--- src/rtl/div_pkg.sv ---
// Shared definitions for the iterative signed divider: FSM state encoding,
// default widths, and a two's-complement magnitude helper.
package div_pkg;

  localparam int DIV_WIDTH = 32;
  localparam int DIV_CNT_W = 6;

  typedef enum logic [1:0] {
    IDLE = 2'd0,
    RUN  = 2'd1,
    FIX  = 2'd2,
    DONE = 2'd3
  } div_state_e;

  // Absolute value as an unsigned DIV_WIDTH-bit quantity; the most negative
  // input maps onto itself, which is the correct unsigned magnitude.
  function automatic logic [DIV_WIDTH-1:0] magnitude(input logic [DIV_WIDTH-1:0] v);
    logic [DIV_WIDTH-1:0] res;
    if (v[DIV_WIDTH-1]) begin
      res = {DIV_WIDTH{1'b0}} - v;
    end else begin
      res = v;
    end
    return res;
  endfunction

endpackage

--- src/rtl/div_step.sv ---
// One combinational restoring-division step: shift the next dividend bit into
// the partial remainder, subtract the divisor when it fits, and record the
// quotient bit in the vacated LSB of q.
module div_step #(
  parameter int WIDTH = 32
) (
  input  logic [WIDTH-1:0] rem,
  input  logic [WIDTH-1:0] q,
  input  logic [WIDTH-1:0] divisor,
  output logic [WIDTH-1:0] rem_next,
  output logic [WIDTH-1:0] q_next
);

  // The WIDTH+1 bit shifted value keeps the remainder's MSB so the compare is exact.
  logic [WIDTH:0] shifted_s;

  // Restoring step: trial-subtract and keep the result only when non-negative.
  always_comb begin
    shifted_s = {rem, q[WIDTH-1]};
    rem_next  = shifted_s[WIDTH-1:0];
    q_next    = {q[WIDTH-2:0], 1'b0};
    if (shifted_s >= {1'b0, divisor}) begin
      rem_next = shifted_s[WIDTH-1:0] - divisor;
      q_next   = {q[WIDTH-2:0], 1'b1};
    end else begin
      rem_next = shifted_s[WIDTH-1:0];
      q_next   = {q[WIDTH-2:0], 1'b0};
    end
  end

endmodule

--- src/rtl/div_iterative.sv ---
// Multicycle signed divider for the MIPS datapath (DIV: lo = quotient,
// hi = remainder, truncating toward zero, remainder follows the dividend).
// Operands are reduced to magnitudes, divided by a WIDTH-step restoring loop,
// and the signs are reapplied in a single fix-up cycle.
// Optional macro DIV_EARLY_OUT_EN: when |a| < |b| the loop is skipped and the
// result (q=0, rem=|a|) goes straight to the fix-up cycle.
module div_iterative
  import div_pkg::*;
#(
  parameter int WIDTH = DIV_WIDTH,
  parameter int CNT_W = DIV_CNT_W
) (
  input  logic             clk,
  input  logic             reset,
  input  logic             divControl,
  input  logic [WIDTH-1:0] a,
  input  logic [WIDTH-1:0] b,
  output logic [WIDTH-1:0] hi,
  output logic [WIDTH-1:0] lo,
  output logic             zero_D,
  output logic             busy,
  output logic             done
);

  localparam logic [CNT_W-1:0] LAST_CNT = CNT_W'(WIDTH - 1);

  div_state_e       state_r;
  div_state_e       next_state_s;

  logic [WIDTH-1:0] rem_r;
  logic [WIDTH-1:0] q_r;
  logic [WIDTH-1:0] mag_b_r;
  logic             sa_r;
  logic             sb_r;
  logic [CNT_W-1:0] cnt_r;

  logic [WIDTH-1:0] mag_a_s;
  logic [WIDTH-1:0] mag_b_s;
  logic             b_zero_s;
  logic             early_s;
  logic [WIDTH-1:0] rem_next_s;
  logic [WIDTH-1:0] q_next_s;

  assign mag_a_s  = magnitude(a);
  assign mag_b_s  = magnitude(b);
  assign b_zero_s = (b == {WIDTH{1'b0}});

`ifdef DIV_EARLY_OUT_EN
  // A dividend smaller than the divisor has quotient 0 and remainder |a|.
  assign early_s = (mag_a_s < mag_b_s);
`else
  assign early_s = 1'b0;
`endif

  div_step #(
    .WIDTH(WIDTH)
  ) u_step (
    .rem      (rem_r),
    .q        (q_r),
    .divisor  (mag_b_r),
    .rem_next (rem_next_s),
    .q_next   (q_next_s)
  );

  // State register.
  always_ff @(posedge clk or negedge reset) begin
    if (!reset) begin
      state_r <= IDLE;
    end else begin
      state_r <= next_state_s;
    end
  end

  // Next-state logic; start requests outside IDLE are dropped.
  always_comb begin
    next_state_s = state_r;
    case (state_r)
      IDLE: begin
        if (divControl) begin
          if (b_zero_s) begin
            next_state_s = DONE;
          end else if (early_s) begin
            next_state_s = FIX;
          end else begin
            next_state_s = RUN;
          end
        end else begin
          next_state_s = IDLE;
        end
      end
      RUN: begin
        if (cnt_r == LAST_CNT) begin
          next_state_s = FIX;
        end else begin
          next_state_s = RUN;
        end
      end
      FIX:     next_state_s = DONE;
      DONE:    next_state_s = IDLE;
      default: next_state_s = IDLE;
    endcase
  end

  // Status outputs registered from the next state so they align with it.
  always_ff @(posedge clk or negedge reset) begin
    if (!reset) begin
      busy <= 1'b0;
      done <= 1'b0;
    end else begin
      busy <= (next_state_s == RUN) || (next_state_s == FIX);
      done <= (next_state_s == DONE);
    end
  end

  // Datapath: operand latch, restoring iterations, sign fix-up, result write.
  always_ff @(posedge clk or negedge reset) begin
    if (!reset) begin
      rem_r   <= {WIDTH{1'b0}};
      q_r     <= {WIDTH{1'b0}};
      mag_b_r <= {WIDTH{1'b0}};
      sa_r    <= 1'b0;
      sb_r    <= 1'b0;
      cnt_r   <= {CNT_W{1'b0}};
      hi      <= {WIDTH{1'b0}};
      lo      <= {WIDTH{1'b0}};
      zero_D  <= 1'b0;
    end else begin
      case (state_r)
        IDLE: begin
          if (divControl) begin
            if (b_zero_s) begin
              zero_D <= 1'b1;
            end else begin
              zero_D  <= 1'b0;
              mag_b_r <= mag_b_s;
              sa_r    <= a[WIDTH-1];
              sb_r    <= b[WIDTH-1];
              cnt_r   <= {CNT_W{1'b0}};
              if (early_s) begin
                rem_r <= mag_a_s;
                q_r   <= {WIDTH{1'b0}};
              end else begin
                rem_r <= {WIDTH{1'b0}};
                q_r   <= mag_a_s;
              end
            end
          end else begin
            zero_D <= zero_D;
          end
        end
        RUN: begin
          rem_r <= rem_next_s;
          q_r   <= q_next_s;
          cnt_r <= cnt_r + CNT_W'(1);
        end
        FIX: begin
          lo <= (sa_r ^ sb_r) ? ({WIDTH{1'b0}} - q_r) : q_r;
          hi <= sa_r ? ({WIDTH{1'b0}} - rem_r) : rem_r;
        end
        DONE: begin
          cnt_r <= {CNT_W{1'b0}};
        end
        default: begin
          cnt_r <= {CNT_W{1'b0}};
        end
      endcase
    end
  end

endmodule

--- config.mk ---
export PLATFORM = asap7
export DESIGN_NAME = div_iterative
export DESIGN_NICKNAME = d
export VERILOG_FILES = /design/src/rtl/div_pkg.sv /design/src/rtl/div_step.sv /design/src/rtl/div_iterative.sv
export SDC_FILE = /design/constraint.sdc
export NUM_CORES = 1
export LEC_CHECK = 0
export BUFFER_PORTS_ARGS = -buffer_cell BUFx3_ASAP7_75t_R
export CORE_ASPECT_RATIO = 1.2
export CORE_UTILIZATION = 45
export CORNER = WC
export DETAILED_ROUTE_END_ITERATION = 7
export PLACE_DENSITY_LB_ADDON = 0.05
export SETUP_SLACK_MARGIN = 40.0
export SLEW_MARGIN = 20
export SYNTH_ARGS = -nofsm -noshare
export SYNTH_HDL_FRONTEND = slang
export SYNTH_SLANG_ARGS = --single-unit
--- constraint.sdc ---
# times in ps, capacitances in fF
create_clock -name clk -period 680 [get_ports clk]
set_input_delay 34 -clock clk [delete_from_list [all_inputs] [get_ports clk]]
set_output_delay 34 -clock clk [all_outputs]
set_load 10 [all_outputs]
==> reports/results.tsv <==
metric	value	unit
fin_crit_sh	92.7	%
top_layer	M5	
finalNonFillerCells	2106	
async_reset_ff_share	100	%
final_common_cell	AO21x1	
dp.cells	1998	
drtIter0Drc	265	
final_cell_mix	AO21x1, DFFASRHQNx1, TIEHIx1, BUFx2, BUFx3	
slowest_delay	113	ps
fp.dieH	25.1	um
skew	9.50	ps
worstPathRequired	760	ps
ys_warn_count	1	
tightest_slew	217	ps
cp-end-kind	register	
yosysUniqueCellTypes	39	
min_path_type	input pin to register	
worst_hold_path.num_cells	2	
wl_m2	1870	um
clock_latency	117	ps
hold_end	sa_r$_DFFE_PN0P_	
r2r_cells	11	
r2r_setup_slack	50	ps
critical_path_class	register to register	
wl_per_cell	2.31	um
wl_m3	2590	um
hold_violations	0	
cts_max_level	4	
grt_pass1_wl	7490	um
synth_top_area_share	32.8	%
cp-start-kind	register	
synth_cells	1524	
period_needed	630	ps
die_x	21.2	um
nets	1992	
yosysSeqAreaShare	32.8	%
cts_root_buf	BUFx8	
peakVddDrop	2970	uV
io_buffers	133	
fmax	1590	MHz
setup_viol	0	
pin_count	134	
routed_wl	4860	um
p_clk_share	10.9	%
n_antenna_cell	0	
power.density	9670	mW/mm^2
track_usage	11.0	%
numCtsBuffers	17	
intPower	0.00132	W
cts_sinks	173	
routed-wl-m4	310	um
synth-main-ff-cell	DFFASRHQNx1	
overflow	0	
sw_frac_of_total	42.7	%
ys_ff_latch	173	
antenna_left	0	
power.switching	0.000986	W
power.leakage	2460	nW
place.gp.congestion	0.588	
setup_tns	0	ps
drive_gt1_share	43.8	%
cp_cell_sequence	NAND2x1 > FAx1 > INVx1 > MAJx2 > MAJx2 > AO22x2 > AO221x1 > AO221x1 > AO211x2 > XOR2x2 > AO21x1	
clk_path_buf_depth	2	
vias_per_cell	7.28	
combPwrFrac	67.7	%
firstDrtPassIters	4	
grt_pass1_vias	13800	
drv_cap	0	
arrival	711	ps
r2r-start	q_r[31]$_DFFE_PN0P_	
report.final.slew_viol_count	0	
fp.dieArea	533	sq um
p_seq_share	21.3	%
rows	85	
outcome	completed	
drcViolationCount	0	
synth.avg_cell_area	0.131	sq um
netlist_area	200	sq um
min_from	a[31]	
syn_to_final_growth	19.4	%
maxSlewHeadroom	32.1	%
synth_area_leaders	DFFASRHQNx1, XNOR2x2, AO21x1, AND2x2, OA21x2	
route.vias.total	15300	
path_max_fanout	4	
grt_setup_unrepaired	true	
core-area	440	sq um
tritoncts	built	
reg2reg_to	rem_r[18]$_DFFE_PN0P_	
yosys.area.top_type	DFFASRHQNx1	
clk_pin_slew	21	ps
grt_max_degree	77	
initial_core_util	45.5	%
place_hpwl	3800	um
crit_path_top_delay_cell	DFFASRHQNx1	
==> synthesized netlist by cell type (4+ instances only) <==
cell type and number:
OR4x1 16, AOI22x1 5, NOR2x1 21, OAI21x1 38, XNOR2x2 122, AO221x1 12, AO21x1 184, INVx1 134
OA21x2 89, OR3x1 68, XOR2x2 52, DFFASRHQNx1 173, MAJx2 10, AND4x1 23, OR2x2 20, AO22x1 12
OR5x1 5, AND3x1 63, AND5x1 12, OA31x2 4, AOI21x1 28, BUFx2 112, AND2x2 131, OA211x2 41
NAND2x1 85, AOI211x1 4, NAND3x1 6, AO32x1 36, OAI22x1 4
==> critical path: cells and delay by family, from the launching register on <==
kind,cells,cell delay [ps]
XOR/XNOR,1,48
buffers and inverters,1,24
adder cells (fa/ha/maj),3,132
AO/OA/AOI/OAI,5,243
AND/OR/NAND/NOR,1,31
flip-flops,1,113
==> routing by layer <==
layer  up-vias  GRT usage (%)
M3         710           24.4
M5           0           2.32
M1        5880              -
M4          86           1.62
M6           0              0
M2        8651           24.9
M7           -              0
==> how the worst max path moves through the flow <==
stage | cells after the start | slack, ps | startpoint | end
after floorplan | 13 | 37 | mag_b_r[0]$_DFFE_PN0P_ | rem_r[14]$_DFFE_PN0P_
after global placement | 10 | 14 | b[3] | rem_r[25]$_DFFE_PN0P_
after detailed placement | 10 | 13 | b[3] | rem_r[25]$_DFFE_PN0P_
after CTS | 12 | 42 | mag_b_r[0]$_DFFE_PN0P_ | rem_r[14]$_DFFE_PN0P_
after global routing | 11 | 32 | q_r[31]$_DFFE_PN0P_ | rem_r[18]$_DFFE_PN0P_
final | 11 | 50 | q_r[31]$_DFFE_PN0P_ | rem_r[18]$_DFFE_PN0P_
==> kinds of logic (layout without fill, tap and decap cells) <==
logic type,after synthesis,in the layout,share of synthesized area [%]
xor gates and xnor gates,174,174,13.9
other,1,173,0.0219
AOI/OAI and AO/OA,466,466,24.9
adders and majority gates,11,11,0.758
DFF,173,173,32.8
buffers and inverters,249,489,7.16
and+or+nand+nor,450,450,20.4
==> final cells by class <==
cell class / count / area (sq um)
Fill cell: 2489 / 201
Multi-Input combinational cell: 1101 / 121
Sequential cell: 173 / 65.6
Timing Repair Buffer: 323 / 26.5
Tie cell: 173 / 7.57
Clock buffer: 23 / 6.05
Inverter: 135 / 5.95
Tap cell: 170 / 4.96
Clock inverter: 8 / 0.729
==> per-stage QoR <==
stage                     hold slack [ps]  worst slack (ps)  utilization [%]  total power [W]  instance area (sq um)
after floorplan                      5.75              37.3                -          0.00180                    208
final                                6.35              49.5             54.3          0.00231                    239
after global routing                 2.37              32.4             54.3          0.00239                    239
after global placement               66.5              13.9             51.2          0.00202                    225
after detailed placement             66.2              12.8             51.2          0.00203                    225
after CTS                           0.875              42.1             54.0          0.00230                    238
==> state kept, by name, indices dropped and copies added, names as in the netlist <==
name and cells:
hi 32, lo 32, mag_b_r 32, q_r 32
rem_r 32, cnt_r 6, state_r 2, busy 1
done 1, sa_r 1, sb_r 1, zero_D 1
==> power groups by stage <==
stage | clock network [W] | registers (W) | logic (W)
after floorplan | 0 | 0.000479 | 0.00132
after global placement | 0 | 0.000497 | 0.00153
after detailed placement | 0 | 0.000498 | 0.00153
after CTS | 0.000256 | 0.000492 | 0.00155
after global routing | 0.000264 | 0.000501 | 0.00163
final | 0.000252 | 0.000492 | 0.00156
==> repair_timing <==
item | CTS | global route
hold endpoints to repair | 122 | 0
pin swaps | 2 | 16
endpoints found under the setup margin | 32 | 29
hold buffers | 55 | 0
setup buffers | 13 | 9
(Power assumes the default switching activity.)
